`src/rtl/mapper_uxrom_flash_pkg.sv`:
```
// Shared constants for the UxROM flash mapper: nametable layout codes,
// flash command addresses/bytes and the command decoder state type.
package mapper_uxrom_flash_pkg;

  localparam logic [2:0] NAMETABLE_LAYOUT_HORIZONTAL          = 3'd0;
  localparam logic [2:0] NAMETABLE_LAYOUT_VERTICAL            = 3'd1;
  localparam logic [2:0] NAMETABLE_LAYOUT_SINGLE_SCREEN_LOWER = 3'd2;
  localparam logic [2:0] NAMETABLE_LAYOUT_SINGLE_SCREEN_UPPER = 3'd3;
  localparam logic [2:0] NAMETABLE_LAYOUT_FOUR_SCREEN         = 3'd4;

  localparam logic [14:0] FLASH_CMD_ADDR_5555 = 15'h5555;
  localparam logic [14:0] FLASH_CMD_ADDR_2AAA = 15'h2AAA;

  localparam logic [7:0] FLASH_CMD_UNLOCK1     = 8'hAA;
  localparam logic [7:0] FLASH_CMD_UNLOCK2     = 8'h55;
  localparam logic [7:0] FLASH_CMD_PROGRAM     = 8'hA0;
  localparam logic [7:0] FLASH_CMD_ERASE       = 8'h80;
  localparam logic [7:0] FLASH_CMD_SECTOR      = 8'h30;
  localparam logic [7:0] FLASH_CMD_RESET       = 8'hF0;

  typedef enum logic [2:0] {
    FLASH_IDLE,
    FLASH_C1,
    FLASH_C2,
    FLASH_PROG,
    FLASH_E3,
    FLASH_E4,
    FLASH_E5,
    FLASH_BUSY
  } flash_state_t;

  // CHR bank bits above CHR_BANK_BITS are forced to zero at latch time.
  function automatic logic [1:0] chr_bank_mask(input logic [1:0] v, input int unsigned bits);
    case (bits)
      0:       return 2'b00;
      1:       return {1'b0, v[0]};
      default: return v;
    endcase
  endfunction

endpackage

```
`src/rtl/mapper_uxrom_flash_cmd_decoder.sv`:
```
// JEDEC-style flash command sequencer: unlock/program/sector-erase
// detection, one-cycle command pulses and a fixed-length busy window.
module flash_cmd_decoder
  import mapper_uxrom_flash_pkg::*;
#(
  parameter int unsigned PROG_CYCLES = 16
) (
  input  logic        clk_i,
  input  logic        rst_i,
  input  logic        wr_i,
  input  logic [7:0]  wr_data_i,
  input  logic [18:0] fa_i,
  output logic        prog_o,
  output logic        erase_o,
  output logic [18:0] addr_o,
  output logic [7:0]  data_o,
  output logic        busy_o
);

  localparam int unsigned CNT_W = (PROG_CYCLES > 1) ? $clog2(PROG_CYCLES) : 1;

  flash_state_t      state, state_n;
  logic [CNT_W-1:0]  cnt, cnt_n;
  logic              prog_n, erase_n;
  logic [18:0]       addr_n;
  logic [7:0]        data_n;
  logic              at_5555, at_2aaa;

  assign at_5555 = (fa_i[14:0] == FLASH_CMD_ADDR_5555);
  assign at_2aaa = (fa_i[14:0] == FLASH_CMD_ADDR_2AAA);
  assign busy_o  = (state == FLASH_BUSY);

  always_ff @(posedge clk_i or posedge rst_i) begin
    if (rst_i) begin
      state   <= FLASH_IDLE;
      cnt     <= '0;
      prog_o  <= 1'b0;
      erase_o <= 1'b0;
      addr_o  <= '0;
      data_o  <= '0;
    end else begin
      state   <= state_n;
      cnt     <= cnt_n;
      prog_o  <= prog_n;
      erase_o <= erase_n;
      addr_o  <= addr_n;
      data_o  <= data_n;
    end
  end

  always_comb begin
    state_n = state;
    cnt_n   = cnt;
    prog_n  = 1'b0;
    erase_n = 1'b0;
    addr_n  = addr_o;
    data_n  = data_o;
    if (state == FLASH_BUSY) begin
      // The pulse cycle is the first busy cycle, so the count starts at N-1.
      if (cnt == '0) state_n = FLASH_IDLE;
      else           cnt_n   = cnt - 1'b1;
    end else if (wr_i) begin
      if (wr_data_i == FLASH_CMD_RESET) begin
        state_n = FLASH_IDLE;
      end else begin
        case (state)
          FLASH_IDLE:
            if (at_5555 && wr_data_i == FLASH_CMD_UNLOCK1) state_n = FLASH_C1;
          FLASH_C1:
            state_n = (at_2aaa && wr_data_i == FLASH_CMD_UNLOCK2) ? FLASH_C2 : FLASH_IDLE;
          FLASH_C2:
            if (at_5555 && wr_data_i == FLASH_CMD_PROGRAM)    state_n = FLASH_PROG;
            else if (at_5555 && wr_data_i == FLASH_CMD_ERASE) state_n = FLASH_E3;
            else                                              state_n = FLASH_IDLE;
          FLASH_PROG: begin
            prog_n  = 1'b1;
            addr_n  = fa_i;
            data_n  = wr_data_i;
            cnt_n   = CNT_W'(PROG_CYCLES - 1);
            state_n = FLASH_BUSY;
          end
          FLASH_E3:
            state_n = (at_5555 && wr_data_i == FLASH_CMD_UNLOCK1) ? FLASH_E4 : FLASH_IDLE;
          FLASH_E4:
            state_n = (at_2aaa && wr_data_i == FLASH_CMD_UNLOCK2) ? FLASH_E5 : FLASH_IDLE;
          FLASH_E5:
            if (wr_data_i == FLASH_CMD_SECTOR) begin
              erase_n = 1'b1;
              addr_n  = {fa_i[18:12], 12'h000};
              cnt_n   = CNT_W'(PROG_CYCLES - 1);
              state_n = FLASH_BUSY;
            end else begin
              state_n = FLASH_IDLE;
            end
          default: state_n = FLASH_IDLE;
        endcase
      end
    end
  end

endmodule

```
`src/rtl/mapper_uxrom_flash.sv`:
```
// UxROM mapper with self-flashable PRG: bank register, PRG/CHR/RAM address
// extension, nametable layout select and the flash command decoder.
module mapper_uxrom_flash
  import mapper_uxrom_flash_pkg::*;
#(
  parameter int unsigned PRG_BANK_BITS    = 5,
  parameter int unsigned CHR_BANK_BITS    = 2,
  parameter bit          FIXED_BANK_FIRST = 1'b0,
  parameter bit          BUS_CONFLICTS    = 1'b0,
  parameter bit          FLASH_EN         = 1'b1,
  parameter int unsigned PROG_CYCLES      = 16
) (
  input  logic        clk_i,
  input  logic        rst_i,
  input  logic        mapper_wr_i,
  input  logic [7:0]  mapper_wr_data_i,
  input  logic [14:0] prg_rom_addr_i,
  input  logic [7:0]  prg_rom_rd_data_i,
  input  logic [12:0] prg_ram_addr_i,
  input  logic [12:0] chr_mem_addr_i,
  input  logic        hw_nametable_layout_i,
  input  logic        hw_one_screen_i,
  output logic [18:0] prg_rom_addr_o,
  output logic [14:0] prg_ram_addr_o,
  output logic [17:0] chr_mem_addr_o,
  output logic [2:0]  nametable_layout_o,
  output logic        flash_prog_o,
  output logic        flash_erase_o,
  output logic [18:0] flash_addr_o,
  output logic [7:0]  flash_data_o,
  output logic        flash_busy_o
);

  logic [PRG_BANK_BITS-1:0] prg_bank, prg_sel;
  logic [1:0]               chr_bank;
  logic                     ntsel;
  logic [7:0]               wr_val;
  logic                     bank_wr, flash_wr;
  logic [18:0]              fa;

  assign bank_wr  = mapper_wr_i && (!FLASH_EN || prg_rom_addr_i[14]);
  assign flash_wr = FLASH_EN && mapper_wr_i && !prg_rom_addr_i[14];
  assign wr_val   = BUS_CONFLICTS ? (mapper_wr_data_i & prg_rom_rd_data_i) : mapper_wr_data_i;

  always_ff @(posedge clk_i or posedge rst_i) begin
    if (rst_i) begin
      prg_bank <= '0;
      chr_bank <= '0;
      ntsel    <= 1'b0;
    end else if (bank_wr) begin
      prg_bank <= wr_val[PRG_BANK_BITS-1:0];
      chr_bank <= chr_bank_mask(wr_val[6:5], CHR_BANK_BITS);
      ntsel    <= wr_val[7];
    end
  end

  always_comb begin
    if (FIXED_BANK_FIRST) prg_sel = prg_rom_addr_i[14] ? prg_bank : '0;
    else                  prg_sel = prg_rom_addr_i[14] ? '1 : prg_bank;
  end

  assign prg_rom_addr_o = 19'({prg_sel, prg_rom_addr_i[13:0]});
  assign chr_mem_addr_o = 18'({chr_bank, chr_mem_addr_i});
  assign prg_ram_addr_o = {2'b00, prg_ram_addr_i};
  // Flash target always uses the switchable bank, even in the fixed window.
  assign fa             = 19'({prg_bank, prg_rom_addr_i[13:0]});

  always_comb begin
    nametable_layout_o = NAMETABLE_LAYOUT_HORIZONTAL;
    if (hw_one_screen_i)
      nametable_layout_o = ntsel ? NAMETABLE_LAYOUT_SINGLE_SCREEN_UPPER
                                 : NAMETABLE_LAYOUT_SINGLE_SCREEN_LOWER;
    else if (hw_nametable_layout_i)
      nametable_layout_o = NAMETABLE_LAYOUT_VERTICAL;
  end

  flash_cmd_decoder #(
    .PROG_CYCLES(PROG_CYCLES)
  ) u_flash_cmd_decoder (
    .clk_i    (clk_i),
    .rst_i    (rst_i),
    .wr_i     (flash_wr),
    .wr_data_i(mapper_wr_data_i),
    .fa_i     (fa),
    .prog_o   (flash_prog_o),
    .erase_o  (flash_erase_o),
    .addr_o   (flash_addr_o),
    .data_o   (flash_data_o),
    .busy_o   (flash_busy_o)
  );

endmodule

```
`config.mk`:
```
export PLATFORM = asap7
export DESIGN_NAME = mapper_uxrom_flash
export DESIGN_NICKNAME = d
export VERILOG_FILES = /design/src/rtl/mapper_uxrom_flash_pkg.sv /design/src/rtl/mapper_uxrom_flash_cmd_decoder.sv /design/src/rtl/mapper_uxrom_flash.sv
export SDC_FILE = /design/constraint.sdc
export NUM_CORES = 1
export LEC_CHECK = 0
export BUFFER_PORTS_ARGS = -buffer_cell BUFx2_ASAP7_75t_R
export CORE_AREA = 1 1 11.7 11.9
export CORNER = WC
export DETAILED_ROUTE_END_ITERATION = 8
export DIE_AREA = 0 0 12.7 12.9
export GPL_TIMING_DRIVEN = 0
export SYNTH_ARGS = -nofsm -noshare
export SYNTH_HDL_FRONTEND = slang
export SYNTH_SLANG_ARGS = --single-unit
```
`constraint.sdc`:
```
# times in ps, capacitances in fF
create_clock -name clk_i -period 420 [get_ports clk_i]
set_input_delay 42 -clock clk_i [delete_from_list [all_inputs] [get_ports clk_i]]
set_output_delay 42 -clock clk_i [all_outputs]
set_load 2 [all_outputs]
```
# --- Word level (Yosys, flattened, before mapping) ---
# Index checks and enable logic that the tools add are counted.
classes:
  n_mux: 33
  n_bitwise: 2
  eq_ne: 21
  reduce_logical: 16
  n_addsub: 1
op_table:
  columns: ["op", "count"]
  rows:
  - ["19-bit case mux with 2 select lines", 1]
  - ["8-bit == test, second input constant", 4]
  - ["3-bit two-way mux", 10]
  - ["3-bit case mux with 7 select lines", 1]
  - ["4-bit two-way mux", 5]
  - ["19-bit two-way mux", 1]
  - ["15-bit by 14-bit == test with 1-bit output, second input constant", 1]
  - ["15-bit == test, second input constant", 1]
  - ["3-bit == test, second input constant", 4]
  - ["1-bit two-way mux", 11]
  - ["5-bit AND reduction", 2]
  - ["8-bit by 6-bit == test with 1-bit output, second input constant", 1]
  - ["8-bit by 7-bit == test with 1-bit output, second input constant", 1]
  - ["4-bit case mux with 2 select lines", 1]
  - ["3-bit by 2-bit == test with 1-bit output, second input constant", 2]
  - ["1-bit logical AND", 6]
  - ["5-bit two-way mux", 1]
  - ["4-bit logical NOT", 1]
  - ["2-bit two-way mux", 2]
  - ["2-bit by 1-bit inequality test with 1-bit output, second input constant", 2]
  - ["2-bit inequality test, second input constant", 2]
  - ["4-bit by 2-bit inequality test with 1-bit output, second input constant", 1]
  - ["4-bit AND reduction", 1]
  - ["2-bit nonzero test", 2]
  - ["other kinds (8)", 9]
word_totals:
  out_inout_bits: 85
  input_bits: 62
  regBits: 44
  elab_cells: 82

# --- Longest topological paths before layout ---
# Gate-level depths: netlist of run 1.
logic_depth:
  depth_word: 8
  mapped_depth: 7
  depth_no_buf: 6

# --- Cells and area by module ---
# From an unflattened synthesis of run 1, not the netlist that was laid out.
unflattened:
  hier_cells: 321
  hier_area_um2: 39.833
modules_own_cells:
  columns: ["module", "seq_area_each_um2", "cells_each", "n_inst", "area_each_um2"]
  rows:
  - ["flash_cmd_decoder", 13.647, 228, 1, 30.195]
  - ["mapper_uxrom_flash", 3.033, 93, 1, 9.637]

# --- Worst setup path after synthesis of run 1 ---
# OpenSTA, ideal clock, no wires.
synth_path:
  path_type: "register -> register"
  start: "reg u_flash_cmd_decoder.state[0]"
  end: "reg u_flash_cmd_decoder.cnt[1]"
  slack_ps: -25.5
  synth_period_minus_slack_ps: 445.5
  path_buffers: 1
  t_required_ps: 387.6
  arrival_time_ps: 413.0
  setup_ps: 32.4
  path_stages_with_launch: 8
  cell_sequence: "DFFASRHQNx1 -> INVx1 -> OR3x1 -> OR3x2 -> AO221x1 -> AOI21x1 -> OA211x2 -> BUFx6f"
synth_between:
  elab_chain_len: 5
  word_cells_on_any_way: 13
  classes_between: "eq/ne: 6; mux: 4; reduce/logical: 3"
synth_lines:
  columns: ["item", "line", "text"]
  rows:
  - ["from (decl)", "mapper_uxrom_flash_cmd_decoder.sv:22", "flash_state_t state, state_n;"]
  - ["from (signal assigned)", "mapper_uxrom_flash_cmd_decoder.sv:42", "state <= state_n;"]
  - ["3-bit == test / 3-bit by 2-bit == test with 1-bit output (equally long branches)", "mapper_uxrom_flash_cmd_decoder.sv:66", "case (state)"]
  - ["4-bit case mux with 2 select lines", "mapper_uxrom_flash_cmd_decoder.sv:66", null]
  - ["4-bit two-way mux", "mapper_uxrom_flash_cmd_decoder.sv:63", "if (wr_data_i == FLASH_CMD_RESET) begin"]
  - ["4-bit two-way mux", "mapper_uxrom_flash_cmd_decoder.sv:62", "end else if (wr_i) begin"]
  - ["4-bit two-way mux", "mapper_uxrom_flash_cmd_decoder.sv:58", "if (state == FLASH_BUSY) begin"]
  - ["to (signal assigned)", "mapper_uxrom_flash_cmd_decoder.sv:43", "cnt <= cnt_n;"]
  - ["to (decl)", "mapper_uxrom_flash_cmd_decoder.sv:23", "logic [CNT_W-1:0] cnt, cnt_n;"]
# Several ways; a longest one is shown, not always the timed one. The select of a mux whose other input is x is not followed.
# A chain may end at the register's enable or synchronous reset.

# --- Worst setup path after layout of run 1 ---
layout_path:
  start: "reg u_flash_cmd_decoder.state[0]"
  end: "reg u_flash_cmd_decoder.addr_o[0]"
layout_between:
  elab_chain_len: 3
  word_cells_on_any_way: 8
  classes_between: "eq/ne: 4; mux: 1; bitwise: 1; reduce/logical: 2"
layout_lines:
  columns: ["item", "line", "text"]
  rows:
  - ["3-bit == test (tied with other cells)", "mapper_uxrom_flash_cmd_decoder.sv:66", null]
  - ["2-bit by 1-bit inequality test with 1-bit output (no line) (tied with other cells)", null, null]
  - ["5-bit AND reduction (no line)", null, null]
  - ["to (signal assigned)", "mapper_uxrom_flash_cmd_decoder.sv:46", "addr_o <= addr_n;"]
  - ["to (decl)", "mapper_uxrom_flash_cmd_decoder.sv:15", "output logic [18:0] addr_o,"]
# Several ways; a longest one is shown, not always the timed one.

==> summary.txt, run 1 <==
Clock network power share -> 32.8%
Register area share after synthesis -> 43.04%
Clock buffer count from CTS -> 5
RD Place Congestion -> 0.5699
M4 Use GR -> 2.694%
Die Y -> 12.90 um
Tot Pwr -> 0.0001774 W
Cell internal pwr -> 0.0001201 W
Nets -> 563
Number of max-cap violations -> 0
All-layer global routing usage -> 6.962%
CTS tree -> built
Final TNS setup -> -131.3 ps
Req. time, crit path -> 477 ps
ANT cells -> 0
Final Hold Fails -> 0
1st-pass router iterations -> 2
Worst slew margin -> 63.04%
Switch share -> 31.93%
Layout area overhead -> 40.97%
VDD IR-drop max -> 0.001419 V
Grt M2 use -> 14.53%
Clock sink total -> 44
Iteration-0 DRC Markers -> 90
Most common cell after layout, fill and taps aside -> BUFx2
Async SR Flop Fraction -> 100.0%
Starting density of the core -> 33.73%
Final setup viols -> 28
Max-slew violations -> 0
Core outline area -> 114.9 um2
Setup Skew -> 3.705 ps
Ys Warns -> 1
Cell row count -> 40
First-pass GRT wire length -> 1491 um
Synth top area share -> 43.04%
Measured slew at the worst slew-check pin -> 118.3 ps
Syn Area/Cell -> 0.1242 um2
Ports -> 147
Hold Path Class -> in -> reg
Remaining antenna violation count after routing -> 0
GRT overflow -> 0
M3 Track Usage GR -> 13.63%
Synth Flop Type -> DFFASRHQNx1
Vias in the first global route -> 3,209
Post-route DRC -> 0
Minimum clock period -> 428.9 ps
Seq pwr share -> 40.0%
Comb pwr share -> 27.1%
DIE WIDTH -> 12.70 um
Vias -> 3,375
CTS H-Tree Depth -> 2
Layout cell share with drive strength beyond 1 -> 51.30%
Setup WS post-layout -> -8.943 ps
Syn Inst Count -> 312
Top cell type by total area after synthesis -> DFFASRHQNx1
Most frequent cells in the layout -> 176 x BUFx2, 52 x INVx1, 44 x DFFASRHQNx1, 44 x TIEHIx1, 28 x NAND2x1
Switching power -> 0.00005663 W
Detailed placement HPWL -> 762.9 um
Storage element area -> 16.68 um2
Root Driver -> BUFx4
WL final -> 952 um
Setup CP Type -> reg -> reg
Fin crit share -> 102.1%
Synth unique cells -> 35
Top cells by area, synth -> DFFASRHQNx1 43%, BUFx2 9.6%, NAND2x1 6.5%, OA21x2 6.3%, INVx1 6.2%
WP data arrival -> 486 ps
Startpoint Class -> flip-flop
# port buffers -> 106
Unrepaired setup endpoints after global routing -> true
Post-place setup slack -> -56.22 ps
Worst-Skew Late Latency -> 80 ps
Routed WL per cell -> 1.639 um
Most Crowded Layer GR -> M2
Critical Path End Type -> flip-flop
Leakage power total -> 631.5 nW
Multi-input gate area -> 15.51 um2
Die Area -> 163.8 um2
Fillers -> 642
Reg clk slew, reported paths -> 37 ps
FMAX -> 2331 MHz
Failing checks -> negative setup slack
#FFs+latches synth -> 44
Clock Tree Buf Depth -> 2
PD cells -> 3247 nW/um2
Status -> finished, violations left
Worst-path maximum fanout -> 4
Vias per cell -> 5.809
Mapped Area -> 38.75 um2
Largest net degree at the start of global routing -> 21
-- synth_stat cells, drive strengths merged, types with 4 or more instances --
library cell,n
INV,57
OA21,24
OR4,9
AND4,8
BUF,55
OR2,11
OR3,12
NAND2,29
OR5,5
NOR2,4
DFFASRHQN,44
AND3,18
AO21,16
-- per-stage QoR --
step	util (%)	instance area, um2	cells	hold WS (ps)
after floorplan	-	40.87	360	52.59
after CTS	47.08	54.09	577	3.163
after detailed placement	44.80	51.47	548	58.90
final	47.55	54.63	581	3.789
after global placement	44.33	50.93	546	82.74
after global routing	47.55	54.63	581	0.01925
-- power by group through the flow --
| stage | Sequential [W] | Combinational [W] | Clock (W) |
|---|---|---|---|
| global placement | 0.0000729 | 0.0000462 | 0 |
| CTS | 0.0000710 | 0.0000483 | 0.0000594 |
| detailed placement | 0.0000728 | 0.0000477 | 0 |
| floorplan | 0.0000726 | 0.0000285 | 0 |
| global route | 0.0000711 | 0.0000508 | 0.0000627 |
| finish | 0.0000710 | 0.0000481 | 0.0000583 |
-- state kept, by name, indices dropped and copies added (netlist names) --
signal and count:
u_flash_cmd_decoder.addr_o 19, u_flash_cmd_decoder.data_o 8, prg_bank 5, u_flash_cmd_decoder.cnt 4, u_flash_cmd_decoder.state 3, chr_bank 2
ntsel 1, u_flash_cmd_decoder.erase_o 1, u_flash_cmd_decoder.prog_o 1
-- path summary, 6_finish.rpt --
path / to / depth (start not counted) / slack, ps / startpoint
min: u_flash_cmd_decoder.data_o[6] / 2 / 4 / mapper_wr_data_i[6]
min reg2reg: u_flash_cmd_decoder.cnt[3] / 1 / 84 / u_flash_cmd_decoder.cnt[3]
max reg2reg: u_flash_cmd_decoder.addr_o[0] / 7 / -9 / u_flash_cmd_decoder.state[0]
min in group asynchronous: u_flash_cmd_decoder.addr_o[17] / 4 / 20 / rst_i
max: u_flash_cmd_decoder.addr_o[0] / 7 / -9 / u_flash_cmd_decoder.state[0]
max in group asynchronous: u_flash_cmd_decoder.cnt[0] / 5 / 323 / rst_i
-- routing by layer --
metal  up-vias  part of all wire [%]  wire [um]
M5           0                   7.9         75
M1        1295                     -          -
M2        1760                    35        329
M6           0                     0          0
M7           -                     0          0
M3         232                    47        447
M4          88                    10         99
-- logic make-up after synthesis --
logic type / after synthesis / share of synthesized area [%]
buffers and inverters: 112 / 17.31
other: 2 / 0.2257
AOI/OAI and AO/OA: 52 / 14.79
and+or+nand+nor: 102 / 24.64
DFF: 44 / 43.04
-- cell type report --
type	instances	area share [%]
Tie cell	50	4.003
Clock buffer	7	1.575
Multi-Input combinational cell	154	28.40
Inverter	57	4.697
Tap cell	80	4.270
Sequential cell	44	30.53
Buffer	54	7.499
Timing Repair Buffer	135	19.03
-- timing repair --
| action | in CTS | in global routing |
|---|---|---|
| hold buffers | 4 | 1 |
| pin swaps | 13 | 4 |
| resized for setup | 6 | 3 |
| setup buffers | 18 | 3 |
| endpoints found under the hold margin | 6 | 1 |
| setup endpoints to repair | 34 | 31 |
| cloned | 1 | 0 |
-- critical path: stages, from the launching register on --
cell	delay, ps
DFFASRHQNx1	117
OR2x2	49
OR2x2	37
OR3x1	60
OAI21x1	31
BUFx3	46
AND3x1	38
AO21x2	25
(Power assumes the default switching activity.)
==> run 2, diff against run 1 <==
--- a/config.mk
+++ b/config.mk
@@ -6,11 +6,13 @@
 export NUM_CORES = 1
 export LEC_CHECK = 0
 export BUFFER_PORTS_ARGS = -buffer_cell BUFx2_ASAP7_75t_R
-export CORE_AREA = 1 1 11.7 11.9
+export CORE_AREA = 1 1 11 11.2
 export CORNER = WC
+export CTS_BUF_LIST = BUFx2_ASAP7_75t_R BUFx4_ASAP7_75t_R BUFx8_ASAP7_75t_R
 export DETAILED_ROUTE_END_ITERATION = 8
-export DIE_AREA = 0 0 12.7 12.9
+export DIE_AREA = 0 0 12 12.2
 export GPL_TIMING_DRIVEN = 0
+export PLACE_DENSITY = 0.72
 export SYNTH_ARGS = -nofsm -noshare
 export SYNTH_HDL_FRONTEND = slang
 export SYNTH_SLANG_ARGS = --single-unit
==> run 2 against run 1 <==
Effect of this change:
- the run still ends with negative setup slack unresolved
- final cell count is 1.4% higher
- first-iteration DRC count is 40% lower
- global-route usage is 0.87 points higher
- critical path depth stayed put
- die area is 11% lower
- register-to-register slack worse by 18 ps
- worst setup slack worse by 18 ps
- non-clock buffer count is 13 higher
- flip-flop and latch count stayed put
- wire length is 1.9% higher
- utilization is 8.4 points higher
- critical path type unchanged
==> summary.txt, run 2 (synthesized netlist as in run 1, its figures left out) <==
Finished Cell Area -> 55.51 um2
Largest net degree at the start of global routing -> 21
Finished Core Util -> 55.92%
Reg clk slew, reported paths -> 63 ps
First-pass GRT wire length -> 1505 um
Layout cell share with drive strength beyond 1 -> 52.62%
Max-slew violations -> 0
M3 wire length -> 481 um
Number of max-cap violations -> 0
Vias in the first global route -> 3,356
Detailed placement HPWL -> 758.6 um
Status -> finished, violations left
Cell row count -> 37
CTS H-Tree Depth -> 2
Worst-Skew Late Latency -> 84 ps
Placed cell areas -> 51.26 um2
Leakage power total -> 648.9 nW
Worst slew margin -> 62.13%
Final setup viols -> 34
Routed WL per cell -> 1.647 um
Unrepaired setup endpoints after global routing -> true
R2r setup slk -> -27 ps
FMAX -> 2239 MHz
Nets -> 576
Reg-to-Reg Start -> u_flash_cmd_decoder.state[0]
Max stage delay on crit path -> 127 ps
Largest register FFs -> 19
Setup Skew -> 10.11 ps
Most common cell after layout, fill and taps aside -> BUFx2
DIE WIDTH -> 12 um
Minimum clock period -> 446.7 ps
Regs by FF count -> u_flash_cmd_decoder.addr_o: 19 flops, u_flash_cmd_decoder.data_o: 8 flops, prg_bank: 5 flops
Critical Path, Cell by Cell -> INVx2 > BUFx3 > OR5x1 > OR4x2 > AO211x2 > AND4x2 > OAI22x1
RD Place Congestion -> 0.5642
Layout area overhead -> 43.23%
ANT cells -> 0
Final Hold Fails -> 0
Die Y -> 12.20 um
CTS tree -> built
Starting density of the core -> 39.04%
Reg-to-Reg End -> u_flash_cmd_decoder.state[2]
GRT overflow -> 0
Clock Tree Buf Depth -> 2
Remaining antenna violation count after routing -> 0
All-layer global routing usage -> 7.833%
Root Driver -> BUFx2
Clock sink total -> 44
Worst hold path startpoint -> prg_rom_addr_i[8]
Measured slew at the worst slew-check pin -> 121.2 ps
Die Area -> 146.4 um2
Critical Path End Type -> flip-flop
Register-to-Register Path Depth -> 7
WL final -> 970 um
PD cells -> 3079 nW/um2
Ports -> 147
WHS Path Cells -> 3
Most frequent cells in the layout -> 193 x BUFx2, 53 x INVx1, 44 x DFFASRHQNx1, 44 x TIEHIx1, 27 x NAND2x1
Hold-critical path endpoint -> u_flash_cmd_decoder.addr_o[8]
Slowest CP cell -> DFFASRHQNx1
Worst-path maximum fanout -> 5
Post-route DRC -> 0
Vias -> 3,422
Core outline area -> 99.26 um2
Biggest register -> u_flash_cmd_decoder.addr_o
Failing checks -> negative setup slack
WP data arrival -> 501 ps
Startpoint Class -> flip-flop
Hold Path Class -> in -> reg
Setup CP Type -> reg -> reg
Iteration-0 DRC Markers -> 54
VDD IR-drop max -> 0.001375 V
1st-pass router iterations -> 3
Vias per cell -> 5.810
Clock buffer count from CTS -> 5
Wl on M2 -> 312 um
Setup WS post-layout -> -26.67 ps
WL M4 -> 103 um
Fin crit share -> 106.4%
Req. time, crit path -> 475 ps
# port buffers -> 106
==> run 2: cell type report <==
cell class              count  area [um2]
plain buffers              54       4.170
clock buffers               6      0.5395
clock inverters             2      0.1750
fillers                   523       43.75
inverters                  57       2.595
multi-input cells         154       15.63
flip-flops and latches     44       16.68
well taps                  74       2.158
tie cells                  50       2.187
repair buffers            148       11.37
==> run 2: per-layer routing <==
layer / vias to the layer above / global-route usage (%) / part of all wire, %
M7: - / 0 / 0
M6: 0 / 0 / 0
M5: 0 / 3.598 / 7.4
M4: 85 / 3.047 / 11
M3: 247 / 16.47 / 50
M2: 1768 / 15.25 / 32
M1: 1322 / - / -
==> run 2: metrics by stage <==
stage | total power (W) | worst slack (ps) | TNS [ps] | cells | hold WS (ps)
CTS | 0.0001713 | -24.89 | -475.7 | 577 | 0.8267
global route | 0.0001776 | -34.56 | -784.6 | 589 | 0.8639
global placement | 0.0001188 | -54.66 | -831.0 | 540 | 82.90
detailed placement | 0.0001203 | -53.48 | -874.2 | 542 | 60.77
finish | 0.0001709 | -26.67 | -457.9 | 589 | 6.095
floorplan | 0.0001011 | -18.86 | -84.61 | 360 | 52.59
==> run 2: repair_timing <==
action                     in CTS  in global routing
hold buffers                   12                  6
pin swaps                      13                 10
setup endpoints to repair      33                 34
cloned                          0                  1
resized for setup               5                 10
setup buffers                  16                  5
hold endpoints to repair       18                  6
==> run 2: power by group <==
part / internal [W] / leakage, nW / switching [W]
registers: 0.0000679 / 92.4 / 0.00000280
logic: 0.0000239 / 546 / 0.0000254
clock network: 0.0000181 / 10.8 / 0.0000322
==> run 2: worst max path at each step <==
stage,startpoint,to,slack [ps]
2_1_floorplan,u_flash_cmd_decoder.state[0],u_flash_cmd_decoder.cnt[1],-19
5_1_grt,u_flash_cmd_decoder.state[0],u_flash_cmd_decoder.cnt[2],-35
4_1_cts,u_flash_cmd_decoder.state[0],u_flash_cmd_decoder.state[2],-25
3_3_place_gp,u_flash_cmd_decoder.state[0],u_flash_cmd_decoder.cnt[1],-55
3_5_place_dp,u_flash_cmd_decoder.state[0],u_flash_cmd_decoder.cnt[1],-53
6_report,u_flash_cmd_decoder.state[0],u_flash_cmd_decoder.state[2],-27
==> run 2: critical path, delay by kind of cell (launching register included) <==
family	cells	cell delay (ps)
AND/OR/NAND/NOR	3	173
flip-flops	1	127
buffers and inverters	2	59
AO/OA/AOI/OAI	2	58
